[config.mk]
export PLATFORM = asap7
export DESIGN_NAME = trees_job_scheduler_flat
export DESIGN_NICKNAME = d
export VERILOG_FILES = /design/src/rtl/trees_job_scheduler_pkg.sv /design/src/rtl/trees_job_scheduler_if.sv /design/src/rtl/trees_job_scheduler_dma_index_rebase.sv /design/src/rtl/trees_job_scheduler.sv /design/src/flat_wrapper.sv
export SDC_FILE = /design/constraint.sdc
export NUM_CORES = 1
export LEC_CHECK = 0
export ABC_AREA = 1
export BUFFER_PORTS_ARGS = -buffer_cell BUFx2_ASAP7_75t_R
export CAP_MARGIN = 20
export CORE_MARGIN = 1.5
export CORE_UTILIZATION = 60
export CORNER = BC
export CTS_BUF_LIST = BUFx4_ASAP7_75t_R BUFx8_ASAP7_75t_R
export DETAILED_ROUTE_END_ITERATION = 6
export GPL_ROUTABILITY_DRIVEN = 0
export PLACE_DENSITY = 0.83
export SYNTH_ARGS = -nofsm -noshare
export SYNTH_HDL_FRONTEND = slang
export SYNTH_SLANG_ARGS = --single-unit
[constraint.sdc]
# times in ps, capacitances in fF
create_clock -name clk -period 580 [get_ports clk]
set_input_delay 116 -clock clk [delete_from_list [all_inputs] [get_ports clk]]
set_output_delay 116 -clock clk [all_outputs]
set_load 3 [all_outputs]
[src/rtl/trees_job_scheduler_pkg.sv]
// ----------------------------------------------------------------------------
// trees_job_scheduler_pkg
// Shared types and helpers for the tree-accelerator job scheduler.
//   state_e      : scheduler FSM states
//   clamp_burst(): maps the runtime burst cap onto 1..max_b (0 means "use max")
// ----------------------------------------------------------------------------
package trees_job_scheduler_pkg;

    typedef enum logic [2:0] {
        S_IDLE,
        S_TREE_CONF,
        S_TREE_WAIT,
        S_CHUNK_CONF,
        S_CHUNK_WAIT,
        S_DONE
    } state_e;

    // Done on 64 bits so callers of any index width up to 64 can share it.
    function automatic logic [63:0] clamp_burst(input logic [63:0] cap,
                                                input logic [63:0] max_b);
        return ((cap == 64'd0) || (cap > max_b)) ? max_b : cap;
    endfunction

endpackage

[src/rtl/trees_job_scheduler_if.sv]
// ----------------------------------------------------------------------------
// trees_job_scheduler_if
// Job request / status bundle between software-facing logic (master) and the
// scheduler (slave).
//   job_start .. job_pred_base : job request fields, sampled on job_start
//   job_busy, job_done, job_aborted, job_samples_done : job status
// ----------------------------------------------------------------------------
interface trees_job_scheduler_if #(
    parameter int IDX_W = 32
);
    logic             job_start;
    logic             job_abort;
    logic             job_load_trees;
    logic [IDX_W-1:0] job_n_samples;
    logic [IDX_W-1:0] job_max_burst;
    logic [IDX_W-1:0] job_tree_base;
    logic [IDX_W-1:0] job_feat_base;
    logic [IDX_W-1:0] job_pred_base;
    logic             job_busy;
    logic             job_done;
    logic             job_aborted;
    logic [IDX_W-1:0] job_samples_done;

    modport master (
        output job_start, job_abort, job_load_trees, job_n_samples, job_max_burst,
               job_tree_base, job_feat_base, job_pred_base,
        input  job_busy, job_done, job_aborted, job_samples_done
    );

    modport slave (
        input  job_start, job_abort, job_load_trees, job_n_samples, job_max_burst,
               job_tree_base, job_feat_base, job_pred_base,
        output job_busy, job_done, job_aborted, job_samples_done
    );
endinterface

[src/rtl/trees_job_scheduler_dma_index_rebase.sv]
// ----------------------------------------------------------------------------
// trees_dma_index_rebase
// Adds per-run offsets to the accelerator's DMA beat indices so each run
// addresses its own slice of memory.
//   clk, rst          : clock, async active-low reset (offsets -> 0)
//   i_ld_rd, i_rd_off : load read offset
//   i_ld_wr, i_wr_off : load write offset
//   i_acc_rd_index    : accelerator read index   -> o_dma_rd_index (+ rd offset)
//   i_acc_wr_index    : accelerator write index  -> o_dma_wr_index (+ wr offset)
// ----------------------------------------------------------------------------
module trees_dma_index_rebase #(
    parameter int IDX_W = 32
) (
    input  logic             clk,
    input  logic             rst,
    input  logic             i_ld_rd,
    input  logic [IDX_W-1:0] i_rd_off,
    input  logic             i_ld_wr,
    input  logic [IDX_W-1:0] i_wr_off,
    input  logic [IDX_W-1:0] i_acc_rd_index,
    input  logic [IDX_W-1:0] i_acc_wr_index,
    output logic [IDX_W-1:0] o_dma_rd_index,
    output logic [IDX_W-1:0] o_dma_wr_index
);
    logic [IDX_W-1:0] r_rd_off;
    logic [IDX_W-1:0] r_wr_off;

    always_ff @(posedge clk or negedge rst) begin
        if (!rst) begin
            r_rd_off <= '0;
            r_wr_off <= '0;
        end else begin
            if (i_ld_rd) r_rd_off <= i_rd_off;
            if (i_ld_wr) r_wr_off <= i_wr_off;
        end
    end

    // Combinational so the accelerator's own index timing is preserved.
    assign o_dma_rd_index = i_acc_rd_index + r_rd_off;
    assign o_dma_wr_index = i_acc_wr_index + r_wr_off;
endmodule

[src/rtl/trees_job_scheduler.sv]
// ----------------------------------------------------------------------------
// trees_job_scheduler
// Sequences one job on the tree accelerator: optional tree-load run, then the
// samples split into bursts of at most the clamped cap, rebasing DMA indices
// per burst.
//   clk, rst                   : clock, async active-low reset
//   job (slave modport)        : job request fields and status
//   o_acc_conf_info_load_trees : accelerator conf, tree-load run
//   o_acc_conf_info_burst_len  : accelerator conf, samples in this run
//   o_acc_conf_done            : 1-cycle conf strobe
//   i_acc_done                 : accelerator run finished
//   i_acc_rd/wr_index          : accelerator DMA indices
//   o_dma_rd/wr_index          : rebased DMA indices
// ----------------------------------------------------------------------------
module trees_job_scheduler
    import trees_job_scheduler_pkg::*;
#(
    parameter int N_FEATURE     = 32,
    parameter int MAX_BURST     = 5000,
    parameter int PRED_PER_BEAT = 1,
    parameter int IDX_W         = 32
) (
    input  logic                  clk,
    input  logic                  rst,
    trees_job_scheduler_if.slave  job,
    output logic                  o_acc_conf_info_load_trees,
    output logic [IDX_W-1:0]      o_acc_conf_info_burst_len,
    output logic                  o_acc_conf_done,
    input  logic                  i_acc_done,
    input  logic [IDX_W-1:0]      i_acc_rd_index,
    input  logic [IDX_W-1:0]      i_acc_wr_index,
    output logic [IDX_W-1:0]      o_dma_rd_index,
    output logic [IDX_W-1:0]      o_dma_wr_index
);
    // Two fp32 features per 64-bit beat; constant multiply reduces to a shift.
    localparam logic [IDX_W-1:0] FEAT_BEATS = IDX_W'(N_FEATURE / 2);

    if (PRED_PER_BEAT != 1) begin : g_bad_ppb
        $error("trees_job_scheduler: PRED_PER_BEAT must be 1");
    end

    state_e           r_state, w_next;
    logic             w_accept, w_acc_ack, w_abort;
    logic [IDX_W-1:0] w_chunk;

    logic             r_busy, r_done, r_aborted, r_abort_pend;
    logic [IDX_W-1:0] r_cap, r_tree_base, r_feat_base, r_pred_base;
    logic [IDX_W-1:0] r_remaining, r_chunk, r_samples_done;
    logic             r_conf_ld, r_conf_done;
    logic [IDX_W-1:0] r_conf_len;

    // An abort raised in the same cycle as acc_done still counts.
    assign w_abort = r_abort_pend | job.job_abort;
    assign w_chunk = (r_remaining < r_cap) ? r_remaining : r_cap;

    always_ff @(posedge clk or negedge rst) begin
        if (!rst) r_state <= S_IDLE;
        else      r_state <= w_next;
    end

    always_comb begin
        w_next    = r_state;
        w_accept  = 1'b0;
        w_acc_ack = 1'b0;
        case (r_state)
            S_IDLE: if (job.job_start) begin
                w_accept = 1'b1;
                if (job.job_load_trees)          w_next = S_TREE_CONF;
                else if (job.job_n_samples != 0) w_next = S_CHUNK_CONF;
                else                             w_next = S_DONE;
            end
            S_TREE_CONF:  w_next = S_TREE_WAIT;
            S_TREE_WAIT:  if (i_acc_done)
                w_next = (w_abort || r_remaining == 0) ? S_DONE : S_CHUNK_CONF;
            S_CHUNK_CONF: w_next = S_CHUNK_WAIT;
            S_CHUNK_WAIT: if (i_acc_done) begin
                w_acc_ack = 1'b1;
                // remaining reaches zero once this chunk is retired
                w_next = (w_abort || r_remaining == r_chunk) ? S_DONE : S_CHUNK_CONF;
            end
            S_DONE:  w_next = S_IDLE;
            default: w_next = S_IDLE;
        endcase
    end

    // Conf outputs are registered while the FSM sits in a *_CONF state, so the
    // strobe lands together with the freshly loaded offsets.
    always_ff @(posedge clk or negedge rst) begin
        if (!rst) begin
            r_busy         <= 1'b0;
            r_done         <= 1'b0;
            r_aborted      <= 1'b0;
            r_abort_pend   <= 1'b0;
            r_cap          <= '0;
            r_tree_base    <= '0;
            r_feat_base    <= '0;
            r_pred_base    <= '0;
            r_remaining    <= '0;
            r_chunk        <= '0;
            r_samples_done <= '0;
            r_conf_ld      <= 1'b0;
            r_conf_len     <= '0;
            r_conf_done    <= 1'b0;
        end else begin
            r_conf_done <= 1'b0;
            r_done      <= 1'b0;
            if (w_accept) begin
                r_busy         <= 1'b1;
                r_aborted      <= 1'b0;
                r_abort_pend   <= 1'b0;
                r_cap          <= IDX_W'(clamp_burst(64'(job.job_max_burst), 64'(MAX_BURST)));
                r_tree_base    <= job.job_tree_base;
                r_feat_base    <= job.job_feat_base;
                r_pred_base    <= job.job_pred_base;
                r_remaining    <= job.job_n_samples;
                r_samples_done <= '0;
            end else if (r_busy && job.job_abort) begin
                r_abort_pend <= 1'b1;
            end
            if (r_state == S_TREE_CONF) begin
                r_conf_ld   <= 1'b1;
                r_conf_len  <= '0;
                r_conf_done <= 1'b1;
            end
            if (r_state == S_CHUNK_CONF) begin
                r_conf_ld   <= 1'b0;
                r_conf_len  <= w_chunk;
                r_chunk     <= w_chunk;
                r_conf_done <= 1'b1;
            end
            if (w_acc_ack) begin
                r_samples_done <= r_samples_done + r_chunk;
                r_remaining    <= r_remaining - r_chunk;
            end
            if (i_acc_done && w_next == S_DONE &&
                (r_state == S_TREE_WAIT || r_state == S_CHUNK_WAIT))
                r_aborted <= w_abort;
            if (r_state == S_DONE) begin
                r_done <= 1'b1;
                r_busy <= 1'b0;
            end
        end
    end

    trees_dma_index_rebase #(.IDX_W(IDX_W)) u_rebase (
        .clk            (clk),
        .rst            (rst),
        .i_ld_rd        (r_state == S_TREE_CONF || r_state == S_CHUNK_CONF),
        .i_rd_off       ((r_state == S_TREE_CONF) ? r_tree_base
                                                  : r_feat_base + r_samples_done * FEAT_BEATS),
        .i_ld_wr        (r_state == S_CHUNK_CONF),
        .i_wr_off       (r_pred_base + r_samples_done),
        .i_acc_rd_index (i_acc_rd_index),
        .i_acc_wr_index (i_acc_wr_index),
        .o_dma_rd_index (o_dma_rd_index),
        .o_dma_wr_index (o_dma_wr_index)
    );

    assign job.job_busy                = r_busy;
    assign job.job_done                = r_done;
    assign job.job_aborted             = r_aborted;
    assign job.job_samples_done        = r_samples_done;
    assign o_acc_conf_info_load_trees  = r_conf_ld;
    assign o_acc_conf_info_burst_len   = r_conf_len;
    assign o_acc_conf_done             = r_conf_done;
endmodule

[src/flat_wrapper.sv]
// flat-port wrapper written by rule: the top's interface ports become plain ports
module trees_job_scheduler_flat import trees_job_scheduler_pkg::*;
#(
    parameter int N_FEATURE     = 32,
    parameter int MAX_BURST     = 5000,
    parameter int PRED_PER_BEAT = 1,
    parameter int IDX_W         = 32
)
  (clk, rst, o_acc_conf_info_load_trees, o_acc_conf_info_burst_len, o_acc_conf_done, i_acc_done, i_acc_rd_index, i_acc_wr_index, o_dma_rd_index, o_dma_wr_index, job_job_start, job_job_abort, job_job_load_trees, job_job_n_samples, job_job_max_burst, job_job_tree_base, job_job_feat_base, job_job_pred_base, job_job_busy, job_job_done, job_job_aborted, job_job_samples_done);
  trees_job_scheduler_if #(.IDX_W(IDX_W)) job_i ();
  input  logic clk;
  input  logic rst;
  output logic o_acc_conf_info_load_trees;
  output logic [IDX_W-1:0] o_acc_conf_info_burst_len;
  output logic o_acc_conf_done;
  input  logic i_acc_done;
  input  logic [IDX_W-1:0] i_acc_rd_index;
  input  logic [IDX_W-1:0] i_acc_wr_index;
  output logic [IDX_W-1:0] o_dma_rd_index;
  output logic [IDX_W-1:0] o_dma_wr_index;
  input wire logic [$bits(job_i.job_start)-1:0] job_job_start;
  input wire logic [$bits(job_i.job_abort)-1:0] job_job_abort;
  input wire logic [$bits(job_i.job_load_trees)-1:0] job_job_load_trees;
  input wire logic [$bits(job_i.job_n_samples)-1:0] job_job_n_samples;
  input wire logic [$bits(job_i.job_max_burst)-1:0] job_job_max_burst;
  input wire logic [$bits(job_i.job_tree_base)-1:0] job_job_tree_base;
  input wire logic [$bits(job_i.job_feat_base)-1:0] job_job_feat_base;
  input wire logic [$bits(job_i.job_pred_base)-1:0] job_job_pred_base;
  output wire logic [$bits(job_i.job_busy)-1:0] job_job_busy;
  output wire logic [$bits(job_i.job_done)-1:0] job_job_done;
  output wire logic [$bits(job_i.job_aborted)-1:0] job_job_aborted;
  output wire logic [$bits(job_i.job_samples_done)-1:0] job_job_samples_done;
  assign job_i.job_start = job_job_start;
  assign job_i.job_abort = job_job_abort;
  assign job_i.job_load_trees = job_job_load_trees;
  assign job_i.job_n_samples = job_job_n_samples;
  assign job_i.job_max_burst = job_job_max_burst;
  assign job_i.job_tree_base = job_job_tree_base;
  assign job_i.job_feat_base = job_job_feat_base;
  assign job_i.job_pred_base = job_job_pred_base;
  assign job_job_busy = job_i.job_busy;
  assign job_job_done = job_i.job_done;
  assign job_job_aborted = job_i.job_aborted;
  assign job_job_samples_done = job_i.job_samples_done;
  trees_job_scheduler #(.N_FEATURE(N_FEATURE), .MAX_BURST(MAX_BURST), .PRED_PER_BEAT(PRED_PER_BEAT), .IDX_W(IDX_W)) u_core (.clk(clk), .rst(rst), .job(job_i), .o_acc_conf_info_load_trees(o_acc_conf_info_load_trees), .o_acc_conf_info_burst_len(o_acc_conf_info_burst_len), .o_acc_conf_done(o_acc_conf_done), .i_acc_done(i_acc_done), .i_acc_rd_index(i_acc_rd_index), .i_acc_wr_index(i_acc_wr_index), .o_dma_rd_index(o_dma_rd_index), .o_dma_wr_index(o_dma_wr_index));
endmodule
# --- After elaboration in Yosys (flattened, before gate mapping) ---
# Cells that the tools add are included.
word_totals:
  in_bits: 230
  output_inout_bits: 133
  regBits: 329
op_classes:
  eq_ne: 7
  n_mux: 32
  n_bitwise: 1
  reduce_logical: 17
  add_sub_neg: 6
  n_lt_le_gt_ge: 2
ops:
  columns: ["cell", "count"]
  rows:
  - ["32-bit two-way mux", 9]
  - ["32-bit adder", 5]
  - ["32-bit logical NOT", 2]
  - ["32-bit == test", 1]
  - ["32-bit by 13-bit > comparator with 1-bit output (second input constant)", 1]
  - ["32-bit < comparator", 1]
  - ["32-bit nonzero test", 1]
  - ["32-bit subtractor", 1]
  - ["3-bit two-way mux", 7]
  - ["1-bit two-way mux", 15]
  - ["3-bit one-hot mux with 5 select lines", 1]
  - ["2-bit nonzero test", 5]
  - ["3-bit == test (second input constant)", 3]
  - ["3-bit by 2-bit == test with 1-bit output (second input constant)", 2]
  - ["1-bit logical OR", 5]
  - ["3-bit by 1-bit == test with 1-bit output (second input constant)", 1]
  - ["1-bit logical AND", 3]
  - ["3-bit logical NOT", 1]
  - ["1-bit bitwise OR", 1]

# --- Depth between registers and ports, before layout ---
# Gate-level depths: netlist of run 1.
logic_depth:
  ltp_word: 9
  mapped_depth: 15
  ltp_nobuf: 14

# --- Modules after synthesis ---
# Synthesis of run 1 repeated with hierarchy kept, for this count alone.
hier_totals:
  cells_unflattened: 4037
  hier_area_um2: 490.267
modules_own_cells:
  columns: ["mod", "area_per_inst_um2", "seq_area_each_um2", "cells_per_inst", "instances"]
  rows:
  - ["trees_job_scheduler", 334.130, 92.496, 2690, 1]
  - ["trees_dma_index_rebase", 156.137, 24.261, 1347, 1]

# --- Least setup slack after synthesis of run 1 ---
# No wires, ideal clock.
synth_timing:
  kind: "input -> output"
  start: "input port i_acc_wr_index[0]"
  end: "output port o_dma_wr_index[30]"
  arrival_time_ps: 280.2
  n_path_buf: 0
  slack_ps: 183.8
  t_required_ps: 464.0
  cell_stages: 10
  cell_sequence: "AND2x2 > FAx1 > NOR2x1 > OAI21x1 > OAI21x1 > NAND2x1 > AOI21x1 > NOR2x1 > OAI21x1 > XOR2x2"
synth_via:
  elab_chain_len: 1
synth_lines:
  columns: ["element", "line", "rtl"]
  rows:
  - ["start, declared", "flat_wrapper.sv:18", "input logic [IDX_W-1:0] i_acc_wr_index;"]
  - ["32-bit adder", "trees_job_scheduler_dma_index_rebase.sv:40", "assign o_dma_wr_index = i_acc_wr_index + r_wr_off;"]
  - ["end, declared", "flat_wrapper.sv:20", "output logic [IDX_W-1:0] o_dma_wr_index;"]
# No other way between the ends.

# --- Final worst setup path of run 1 ---
# Same ends and word-level chain as after synthesis.

==> results of run 1 <==
## power breakdown
part,switching [mW],leakage [nW],internal (mW)
clock,0.297,8.56,0.426
sequential,0.462,33.9,1.11
combinational,2.47,223,2.19
## synthesized netlist by cell type, types with 2 or more instances
cell | number | share of area, %
INVx1 | 532 | 5.6
NOR2x1 | 486 | 10
AO21x1 | 370 | 7.8
DFFASRHQNx1 | 308 | 28
NAND2x1 | 263 | 5.5
OAI21x1 | 240 | 6.7
AND2x2 | 230 | 4.8
XOR2x2 | 202 | 7.8
AOI21x1 | 163 | 4.6
XNOR2x2 | 106 | 4.1
BUFx2 | 71 | 1.2
MAJx2 | 42 | 1.3
INVx2 | 39 | 0.54
OA21x2 | 38 | 0.93
AND3x1 | 30 | 0.63
OAI22x1 | 28 | 0.98
AO22x1 | 26 | 0.82
NOR2x2 | 26 | 0.91
BUFx6f | 23 | 0.80
AOI22x1 | 19 | 0.66
NAND2x2 | 19 | 0.66
AO221x1 | 18 | 0.63
OR4x1 | 18 | 0.44
BUFx3 | 16 | 0.34
OR2x2 | 16 | 0.34
AND4x1 | 14 | 0.34
NOR3x1 | 13 | 0.50
XNOR2x1 | 13 | 0.54
XOR2x1 | 11 | 0.46
OA22x2 | 9 | 0.31
AOI211x1 | 8 | 0.34
NAND3x1 | 8 | 0.31
FAx1 | 6 | 0.29
BUFx4f | 5 | 0.14
OR3x1 | 5 | 0.10
INVx3 | 4 | 0.070
AO21x2 | 3 | 0.073
AO22x2 | 2 | 0.070
OA211x2 | 2 | 0.056
OR5x1 | 2 | 0.056
## through the flow
| stage | util, % | cell area, µm² |
|---|---|---|
| 6_report | 67.5 | 466 |
| 5_1_grt | 67.5 | 466 |
| 4_1_cts | 67.5 | 466 |
| 3_5_place_dp | 66.0 | 456 |
| 3_3_place_gp | 66.0 | 455 |
| 2_1_floorplan | - | 431 |
## worst min path at each step
| stage | to | depth (start not counted) | slack [ps] | from |
|---|---|---|---|---|
| 2_1_floorplan | u_core.job.job_busy | 1 | 37 | u_core.job.job_busy |
| 3_3_place_gp | u_core.job.job_busy | 1 | 40 | u_core.job.job_busy |
| 3_5_place_dp | u_core.job.job_busy | 1 | 40 | u_core.job.job_busy |
| 4_1_cts | u_core.o_acc_conf_info_burst_len[18] | 1 | 41 | u_core.o_acc_conf_info_burst_len[18] |
| 5_1_grt | u_core.o_acc_conf_info_burst_len[18] | 1 | 41 | u_core.o_acc_conf_info_burst_len[18] |
| 6_report | u_core.o_acc_conf_info_burst_len[18] | 1 | 41 | u_core.o_acc_conf_info_burst_len[18] |
## layer usage
layer	GRT usage, %	wire length [µm]	vias to the layer above
M7	0	0	-
M6	0	0	0
M5	3.47	406	0
M1	-	-	11700
M4	3.91	1280	273
M3	27.6	4770	1981
M2	31.2	3480	16700
## logic make-up (layout without fill, tap and decap cells)
kind of cell	Yosys count	after routing	synth area share, %
xor+xnor	332	332	12.8
flops	308	308	28.0
compound gates	928	928	24.0
other cells	2	309	0.0210
fa+ha+maj	48	48	1.61
buf+inv	692	1017	8.75
simple gates	1132	1132	24.9
## registers in the layout, summed over array words and instances, names as in the netlist
name	count
u_core.r_chunk	31
u_core.r_tree_base	32
u_core.job.job_done	1
u_core.r_state	3
u_core.o_acc_conf_done	1
u_core.job.job_busy	1
u_core.r_pred_base	32
u_core.r_feat_base	32
u_core.u_rebase.r_rd_off	32
u_core.job.job_aborted	1
u_core.u_rebase.r_wr_off	32
u_core.o_acc_conf_info_load_trees	1
u_core.r_abort_pend	1
u_core.o_acc_conf_info_burst_len	31
u_core.r_remaining	32
u_core.job.job_samples_done	32
u_core.r_cap	13
## layout make-up
class / count / area, µm²
multi-input cells: 2440 / 264
inverters: 576 / 25.9
fillers: 3884 / 224
clock buffers: 61 / 9.65
clock inverters: 7 / 0.510
repair buffers: 373 / 27.9
flip-flops and latches: 308 / 117
well taps: 243 / 7.09
tie cells: 309 / 13.5
==> PnR_summary.wiki, run 1 <==
{| class="wikitable"
! Metric !! Value
|-
| Run status || finished clean
|-
| Avg Inst Size Synth || 0.121 µm²
|-
| Count of buffers from port buffering || 361
|-
| Setup slack of the most critical reg-to-reg path || 194 ps
|-
| Total Wirelength || 9.93 mm
|-
| FF-to-FF path depth || 6
|-
| Overall routing resource usage || 13.5%
|-
| Fraction of the yosys area taken by sequential cells || 28.0%
|-
| Delay of the slowest cell on the worst path || 24 ps
|-
| Largest delay contributor family on the critical path || simple AND/OR/NAND/NOR gates
|-
| Maximum count of clock buffers along a single path || 3
|-
| Post-route insts no fill || 4317
|-
| Clock Latency Late Sink || 67 ps
|-
| Count of max-cap constraint violations || 0
|-
| Residual antenna-violating net count after detailed routing || 0
|-
| Die Span X || 29.4 µm
|-
| Root buf cell || BUFx8
|-
| Power density normalized to cell area || 15000 nW/µm²
|-
| Core ar. || 690 µm²
|-
| Max-slew violations || 0
|-
| Crit path launch type || primary input
|-
| TritonCTS Buffers || 38
|-
| Most common library cell in the layout ignoring fill and taps || INVx1
|-
| Unrepaired setup endpoints after global routing || no
|-
| Count of boundary I/O pins || 363
|-
| Leakage || 265 nW
|-
| Share of the cycle needed by the critical path after routing || 75.3%
|-
| Final-layout worst hold slack || 40.7 ps
|-
| CP dominant cell by count || OAI21x1
|-
| Via-to-Cell Ratio || 7.11
|-
| Hold buffer count at cts || 0
|-
| Total chip power || 6.96 mW
|-
| Mapped cell area || 418 µm²
|-
| Share of synthesized flip-flops with an asynchronous set or reset || 100%
|-
| H-tree lvl count || 2
|-
| Worst setup path endpoint || o_dma_wr_index[30]
|-
| Worst clock skew || 5.77 ps
|-
| Router iterations before antenna repair || 6
|-
| Clock Pin Slew Worst Setup and Hold Paths || 11 ps
|-
| Worst setup slack after placement || 143 ps
|-
| Peak supply drop || 0.00710 V
|-
| CP Max Fanout || 3
|-
| Count of warnings emitted by yosys || 1
|-
| CTS tree || built
|-
| Minimum clock period after layout || 437 ps
|-
| Type of destination of the critical path || output port
|-
| CP max stage cell || FAx1
|-
| Number of logic stages on the critical path including buffering || 12
|-
| Dpl hpwl || 8.39 mm
|-
| Maximum number of pins on one net before global-route repair || 103
|-
| Wirelength per Cell || 2.30 µm
|-
| Final worst-path setup slack || 143 ps
|-
| Final Net Count || 4282
|-
| Total Negative Setup Slacks || 0 ps
|-
| Maximum clock frequency || 2.29 GHz
|-
| Final-report setup violation count || 0
|-
| Share of final-layout standard cells stronger than drive strength 1 || 29.1%
|-
| Endpoint of the worst register-to-register path || u_core.u_rebase.r_wr_off[3]
|-
| Dominant synthesized flop cell || DFFASRHQNx1
|-
| CP Data Required Time || 464 ps
|-
| Area growth from synthesis to layout || 11.5%
|-
| Worst path cell trace || BUFx2 > AND2x2 > FAx1 > NOR2x1 > OAI21x1 > OAI21x1 > NAND2x1 > AOI21x1 > NOR2x1 > OAI21x1 > XOR2x2 > BUFx2
|-
| Aggregate global routing overflow || 0
|-
| Number of buffers added for setup after CTS || 0
|-
| Via Count || 30700
|-
| Global-route wire length before repair || 15.0 mm
|-
| Hold Fails Final Rpt || 0
|-
| Max-slew headroom at the worst pin || 12.1%
|-
| Post-CTS sizing || 0
|-
| WP data arrival || 321 ps
|-
| DR iter-0 viols || 464
|-
| R2R Path Start || u_core.r_state[1]
|-
| Unique masters post-synth || 48
|-
| Flip-flop and latch count after synthesis || 308
|-
| Classification of the worst-slack hold path || flop to flop
|-
| Rows || 97
|-
| Gate count after technology mapping || 3442
|-
| Number of remaining DRC errors || 0
|-
| Critical path buffer and inverter count || 2
|-
| Starting density of the core || 60.5%
|-
| Vertical die dimension || 29.4 µm
|-
| Floorplan die area || 863 µm²
|-
| Commonest non-fill, non-tap cells in the layout || 532 x INVx1, 484 x NOR2x1, 370 x AO21x1, 360 x BUFx2
|-
| Worst slew pin tran || 281 ps
|-
| Total placed cells including tap cells || 4249
|-
| Worst setup startpoint || i_acc_wr_index[0]
|-
| WS Path Type || primary input to output port
|-
| Sinks on Clock Net || 308
|-
| Vias in the first global route || 28200
|-
| Ant. Diodes || 0
|}
No activity file was read; power rests on OpenSTA's default activity.
==> run 2: changes to the inputs <==
==> constraint.sdc (replaced) <==
# times in ps, capacitances in fF
create_clock -name clk -period 420 [get_ports clk]
set_input_delay 84 -clock clk [delete_from_list [all_inputs] [get_ports clk]]
set_output_delay 84 -clock clk [all_outputs]
set_load 3 [all_outputs]
==> run 2 against run 1 <==
  * Final area up 0.19%
  * Global-route usage up 0.14 points
  * Core utilization up 0.13 points
  * Combinational power up 38%
  * Sequential cell count unchanged
  * Non-clock buffer count up 11
  * Die area unchanged
  * Worst setup slack worse by 120 ps
  * Clock power up 38%
  * Sequential power up 39%
  * Via count up 1.1%
  * Power up 38%
==> PnR_summary.wiki, run 2 (same netlist as run 1, synthesis figures left out) <==
{| class="wikitable"
! Metric !! Value
|-
| Run status || finished clean
|-
| WS Path Type || flop to output port
|-
| Worst slew pin tran || 229 ps
|-
| Total M3 wirelength after detailed routing || 4.80 mm
|-
| Final Net Count || 4295
|-
| Unrepaired setup endpoints after global routing || no
|-
| Max-slew violations || 0
|-
| CP dominant cell by count || OAI21x1
|-
| Count of buffers from port buffering || 361
|-
| Hold Fails Final Rpt || 0
|-
| TritonCTS Buffers || 40
|-
| Aggregate global routing overflow || 0
|-
| Minimum clock period after layout || 400 ps
|-
| Instance area after placement || 456 µm²
|-
| CP Data Required Time || 336 ps
|-
| Maximum clock frequency || 2.50 GHz
|-
| Wire length the detailed router placed on M2 || 3.56 mm
|-
| WP data arrival || 316 ps
|-
| Die Span X || 29.4 µm
|-
| Setup slack of the most critical reg-to-reg path || 75 ps
|-
| Max-slew headroom at the worst pin || 28.3%
|-
| Worst path cell trace || INVx1 > AND2x2 > FAx1 > NOR2x1 > OAI21x1 > OAI21x1 > NAND3x1 > AOI21x1 > NOR2x1 > OAI21x1 > XOR2x2 > BUFx2
|-
| Hold buffer count at cts || 0
|-
| Core ar. || 690 µm²
|-
| Peak supply drop || 0.00841 V
|-
| Critical path buffer and inverter count || 2
|-
| FILL cells || 3835
|-
| Share of final-layout standard cells stronger than drive strength 1 || 29.3%
|-
| Ant. Diodes || 0
|-
| Rows || 97
|-
| Final-report setup violation count || 0
|-
| Count of boundary I/O pins || 363
|-
| DR iter-0 viols || 592
|-
| Via-to-Cell Ratio || 7.17
|-
| CP Max Fanout || 3
|-
| Post-CTS sizing || 0
|-
| Worst clock skew || 5.13 ps
|-
| Largest delay contributor family on the critical path || simple AND/OR/NAND/NOR gates
|-
| Via Count || 31000
|-
| Dpl hpwl || 8.46 mm
|-
| Final worst-path setup slack || 20.1 ps
|-
| CP max stage cell || DFFASRHQNx1
|-
| CTS tree || built
|-
| Vertical die dimension || 29.4 µm
|-
| Router iterations before antenna repair || 4
|-
| Total Negative Setup Slacks || 0 ps
|-
| Residual antenna-violating net count after detailed routing || 0
|-
| Final-layout worst hold slack || 20.1 ps
|-
| Total Wirelength || 10.0 mm
|-
| Final std cell area, no fill || 467 µm²
|-
| Floorplan die area || 863 µm²
|-
| FF-to-FF path depth || 5
|-
| Root buf cell || BUFx8
|-
| Power density normalized to cell area || 20600 nW/µm²
|-
| Clock Latency Late Sink || 66 ps
|-
| Number of remaining DRC errors || 0
|-
| Sinks on Clock Net || 308
|-
| M4 routed wirelength || 1.26 mm
|-
| Crit path launch type || flop
|-
| Commonest non-fill, non-tap cells in the layout || 532 x INVx1, 484 x NOR2x1, 370 x AO21x1, 360 x BUFx2
|-
| Classification of the worst-slack hold path || primary input to async pin
|-
| Total chip power || 9.62 mW
|-
| R2R Path Start || u_core.r_state[2]
|-
| Endpoint of the worst register-to-register path || u_core.r_feat_base[25]
|-
| Worst setup slack after placement || 46.2 ps
|-
| Overall routing resource usage || 13.7%
|-
| H-tree lvl count || 2
|-
| Vias in the first global route || 28300
|-
| Starting density of the core || 60.5%
|-
| Maximum count of clock buffers along a single path || 3
|-
| Count of max-cap constraint violations || 0
|-
| Leakage || 266 nW
|-
| Share of the cycle needed by the critical path after routing || 95.2%
|-
| Clock Pin Slew Worst Setup and Hold Paths || 11 ps
|-
| Number of buffers added for setup after CTS || 0
|-
| Most common library cell in the layout ignoring fill and taps || INVx1
|-
| Global-route wire length before repair || 15.1 mm
|-
| Maximum number of pins on one net before global-route repair || 84
|-
| Wirelength per Cell || 2.32 µm
|-
| Type of destination of the critical path || output port
|-
| Delay of the slowest cell on the worst path || 50 ps
|-
| Area growth from synthesis to layout || 11.8%
|}
==> run 2: cell count changes in the layout (fill, tap and decap cells not counted) <==
cell	before	now
BUFx3	5	17
BUFx4	14	9
INVx2	41	44
INVx3	7	10
BUFx6f	7	6
INVx5	0	1
==> run 2: how the worst max path moves through the flow <==
| stage | startpoint | to | slack (ps) | cells after the start |
|---|---|---|---|---|
| 4_1_cts | u_core.u_rebase.r_wr_off[0] | o_dma_wr_index[30] | 16 | 12 |
| 6_report | u_core.u_rebase.r_rd_off[0] | o_dma_rd_index[30] | 20 | 12 |
| 5_1_grt | u_core.u_rebase.r_rd_off[0] | o_dma_rd_index[30] | 6 | 12 |
| 2_1_floorplan | i_acc_wr_index[0] | o_dma_wr_index[30] | 88 | 10 |
| 3_3_place_gp | i_acc_wr_index[0] | o_dma_wr_index[30] | 49 | 12 |
| 3_5_place_dp | i_acc_wr_index[0] | o_dma_wr_index[30] | 46 | 12 |
==> run 2: cell type report <==
cell class,count,area [µm²],area share (%)
Timing Repair Buffer,384,28.8,6.18
Clock inverter,14,1.01,0.216
Inverter,576,25.9,5.56
Sequential cell,308,117,25.0
Multi-Input combinational cell,2440,264,56.7
Clock buffer,56,9.14,1.96
Tie cell,309,13.5,2.90
Tap cell,243,7.09,1.52
==> run 2: where the power goes <==
part           switching [mW]  internal (mW)
sequential              0.643           1.53
combinational            3.42           3.02
clock                   0.431          0.568
==> run 2: per-layer routing <==
| metal | track usage, % | vias up | part of all wire (%) |
|---|---|---|---|
| M7 | 0 | - | 0 |
| M6 | 0 | 0 | 0.030 |
| M5 | 3.49 | 6 | 4.1 |
| M4 | 3.55 | 296 | 13 |
| M3 | 27.7 | 2068 | 48 |
| M2 | 32.2 | 16900 | 35 |
| M1 | - | 11800 | - |
==> run 2: stage by stage <==
step                      util, %  cells
after detailed placement     66.1   4260
after global placement       66.1   4259
after CTS                    67.6   4330
after global routing         67.6   4330
after floorplan                 -   3749
final                        67.6   4330
==> run 2: worst reg2reg max path: stages, from the launching register on <==
cell	delay, ps
DFFASRHQNx1	88
NAND2x1	38
NOR2x2	44
BUFx3	60
NOR2x1	86
AO21x1	16
==> run 3: changes to the inputs <==
--- a/config.mk
+++ b/config.mk
@@ -15,6 +15,7 @@
 export DETAILED_ROUTE_END_ITERATION = 6
 export GPL_ROUTABILITY_DRIVEN = 0
 export PLACE_DENSITY = 0.83
+export SETUP_SLACK_MARGIN = 50.0
 export SYNTH_ARGS = -nofsm -noshare
 export SYNTH_HDL_FRONTEND = slang
 export SYNTH_SLANG_ARGS = --single-unit
==> run 3 against run 2 <==
  * Power increased by 4.6%
  * First-iteration DRC count increased by 7.4%
  * Sequential power about the same
  * Final area increased by 2.2%
  * Maximum frequency increased by 3.5%
  * Sequential share of layout area decreased by 0.55 points
  * Critical path depth unchanged
  * Core utilization increased by 1.5 points
  * Sequential cell count unchanged
  * Routed wire length increased by 1.9%
  * Clock skew increased by 0.17 ps
  * Critical path type unchanged
  * Largest cell class unchanged
==> PnR_summary.wiki, run 3 (same netlist as run 1, synthesis figures left out) <==
{| class="wikitable"
! Metric !! Value
|-
| Run status || finished clean
|-
| Power density normalized to cell area || 21100 nW/µm²
|-
| Classification of the worst-slack hold path || primary input to async pin
|-
| FILL cells || 3731
|-
| Residual antenna-violating net count after detailed routing || 0
|-
| GR M2 Demand/Resource || 32.6%
|-
| Vertical die dimension || 29.4 µm
|-
| Vias in the first global route || 28700
|-
| Busiest metal layer after global routing || M2
|-
| Delay of the slowest cell on the worst path || 44 ps
|-
| Count of buffers from port buffering || 361
|-
| Total Wirelength || 10.2 mm
|-
| Relative contribution of the clock network to total power || 9.9%
|-
| DR iter-0 viols || 636
|-
| Worst path cell trace || INVx1 > AND2x2 > FAx1 > NOR2x1 > OAI21x1 > OAI21x1 > NAND3x1 > BUFx3 > NAND2x2 > AO21x1 > XOR2x2 > BUFx6f
|-
| Switch share || 45.8%
|-
| Internal power consumption || 5.46 mW
|-
| Global-route wire length before repair || 15.4 mm
|-
| Crit path launch type || flop
|-
| Overall routing resource usage || 13.9%
|-
| WP data arrival || 302 ps
|-
| Minimum clock period after layout || 386 ps
|-
| Number of remaining DRC errors || 0
|-
| WS Path Type || flop to output port
|-
| TritonCTS Buffers || 40
|-
| CP Data Required Time || 336 ps
|-
| Sequential standard cell area || 117 µm²
|-
| Commonest non-fill, non-tap cells in the layout || 525 x INVx1, 479 x NOR2x1, 370 x AO21x1, 325 x BUFx2
|-
| Area growth from synthesis to layout || 14.3%
|-
| Root buf cell || BUFx8
|-
| CP Max Fanout || 3
|-
| Starting density of the core || 60.5%
|-
| Core ar. || 690 µm²
|-
| Count of boundary I/O pins || 363
|-
| Share of final-layout standard cells stronger than drive strength 1 || 31.0%
|-
| CTS tree || built
|-
| Clock Pin Slew Worst Setup and Hold Paths || 12 ps
|-
| R2R Path Start || u_core.r_state[2]
|-
| CP dominant cell by count || OAI21x1
|-
| Worst setup startpoint || u_core.u_rebase.r_rd_off[0]
|-
| Final-report setup violation count || 0
|-
| Max-slew violations || 0
|-
| Dpl hpwl || 8.46 mm
|-
| Worst setup path endpoint || o_dma_rd_index[18]
|-
| Total Negative Setup Slacks || 0 ps
|-
| Type of destination of the critical path || output port
|-
| Leakage || 277 nW
|-
| Hold Fails Final Rpt || 0
|-
| Instance area after placement || 456 µm²
|-
| Via Count || 31500
|-
| M3 Resource Use GR || 28.2%
|-
| Router iterations before antenna repair || 4
|-
| Most common library cell in the layout ignoring fill and taps || INVx1
|-
| Wirelength per Cell || 2.32 µm
|-
| Part of the power in combinational logic || 68.7%
|-
| Final Net Count || 4379
|-
| Rows || 97
|-
| H-tree lvl count || 2
|-
| Ant. Diodes || 0
|-
| Total area of multi-input combinational cells || 265 µm²
|-
| M4 routing resource usage after global routing || 3.68%
|-
| Clock Latency Late Sink || 66 ps
|-
| Worst clock skew || 5.30 ps
|-
| Sequential share of power || 21.3%
|-
| Endpoint of the worst register-to-register path || u_core.r_feat_base[25]
|-
| Maximum clock frequency || 2.59 GHz
|-
| Peak supply drop || 0.0112 V
|-
| Maximum number of pins on one net before global-route repair || 84
|-
| Die Span X || 29.4 µm
|-
| FF-to-FF path depth || 5
|-
| Aggregate global routing overflow || 0
|-
| Max-slew headroom at the worst pin || 27.2%
|-
| Hold buffer count at cts || 0
|-
| Sinks on Clock Net || 308
|-
| Worst slew pin tran || 233 ps
|-
| Unrepaired setup endpoints after global routing || yes
|-
| Floorplan die area || 863 µm²
|-
| CP max stage cell || DFFASRHQNx1
|-
| Maximum count of clock buffers along a single path || 3
|-
| Via-to-Cell Ratio || 7.14
|-
| Setup slack of the most critical reg-to-reg path || 75 ps
|-
| Net switching power || 4.60 mW
|-
| Share of the cycle needed by the critical path after routing || 92.0%
|-
| Count of max-cap constraint violations || 0
|-
| Final std cell area, no fill || 477 µm²
|}
run 3: repair_timing:
item                                    CTS  global route
endpoints found under the setup margin   40            38
setup buffers                            61            23
endpoints found under the hold margin     0             0
gates resized for setup                  47            38
pin swaps                                65            65
run 3: metal layers:
layer	part of all wire (%)	wire, µm	vias to the layer above
M5	4.1	416	8
M7	0	0	-
M6	0.020	2	0
M4	13	1360	309
M3	48	4920	2203
M1	-	-	11900
M2	34	3520	17100
run 3: worst max-delay path, delay by kind of cell (launching register included):
family	cells	cell delay, ps
xor+xnor	1	25
simple gates	4	56
flops	1	44
fa+ha+maj	1	24
compound gates	3	49
buf+inv	3	37
run 3: layout make-up:
cell class                      count  area share [%]
Clock inverter                     14           0.211
Timing Repair Buffer              468            8.05
Clock buffer                       56            1.92
Inverter                          576            5.46
Tap cell                          243            1.49
Multi-Input combinational cell   2440            55.6
Tie cell                          309            2.83
Sequential cell                   308            24.5
run 3: worst min-delay path by stage:
stage / cells after the start / start / end / slack [ps]
2_1_floorplan: 1 / u_core.job.job_busy / u_core.job.job_busy / 37
3_3_place_gp: 1 / u_core.job.job_busy / u_core.job.job_busy / 40
3_5_place_dp: 1 / u_core.o_acc_conf_info_burst_len[24] / u_core.o_acc_conf_info_burst_len[24] / 40
4_1_cts: 1 / rst / u_core.u_rebase.r_wr_off[0] / 22
5_1_grt: 1 / rst / u_core.u_rebase.r_wr_off[0] / 22
6_report: 1 / rst / u_core.u_rebase.r_wr_off[0] / 21
run 3: power by group through the flow:
stage | Clock [mW] | Sequential, mW | Combinational [mW]
floorplan | 0 | 1.97 | 5.73
global placement | 0 | 2.18 | 6.36
detailed placement | 0 | 2.19 | 6.41
CTS | 1.00 | 2.14 | 6.72
global route | 1.04 | 2.17 | 7.17
finish | 1.00 | 2.15 | 6.91
run 3: metrics by stage:
stage	worst slack, ps	hold slack (ps)	power [mW]	utilization, %	instances
after global placement	49.2	39.6	8.54	66.1	4259
after CTS	33.0	21.9	9.86	68.6	4391
after global routing	21.5	22.1	10.4	69.1	4414
after floorplan	87.8	37.2	7.70	-	3749
final	33.7	21.1	10.1	69.1	4414
after detailed placement	46.2	40.3	8.59	66.1	4260
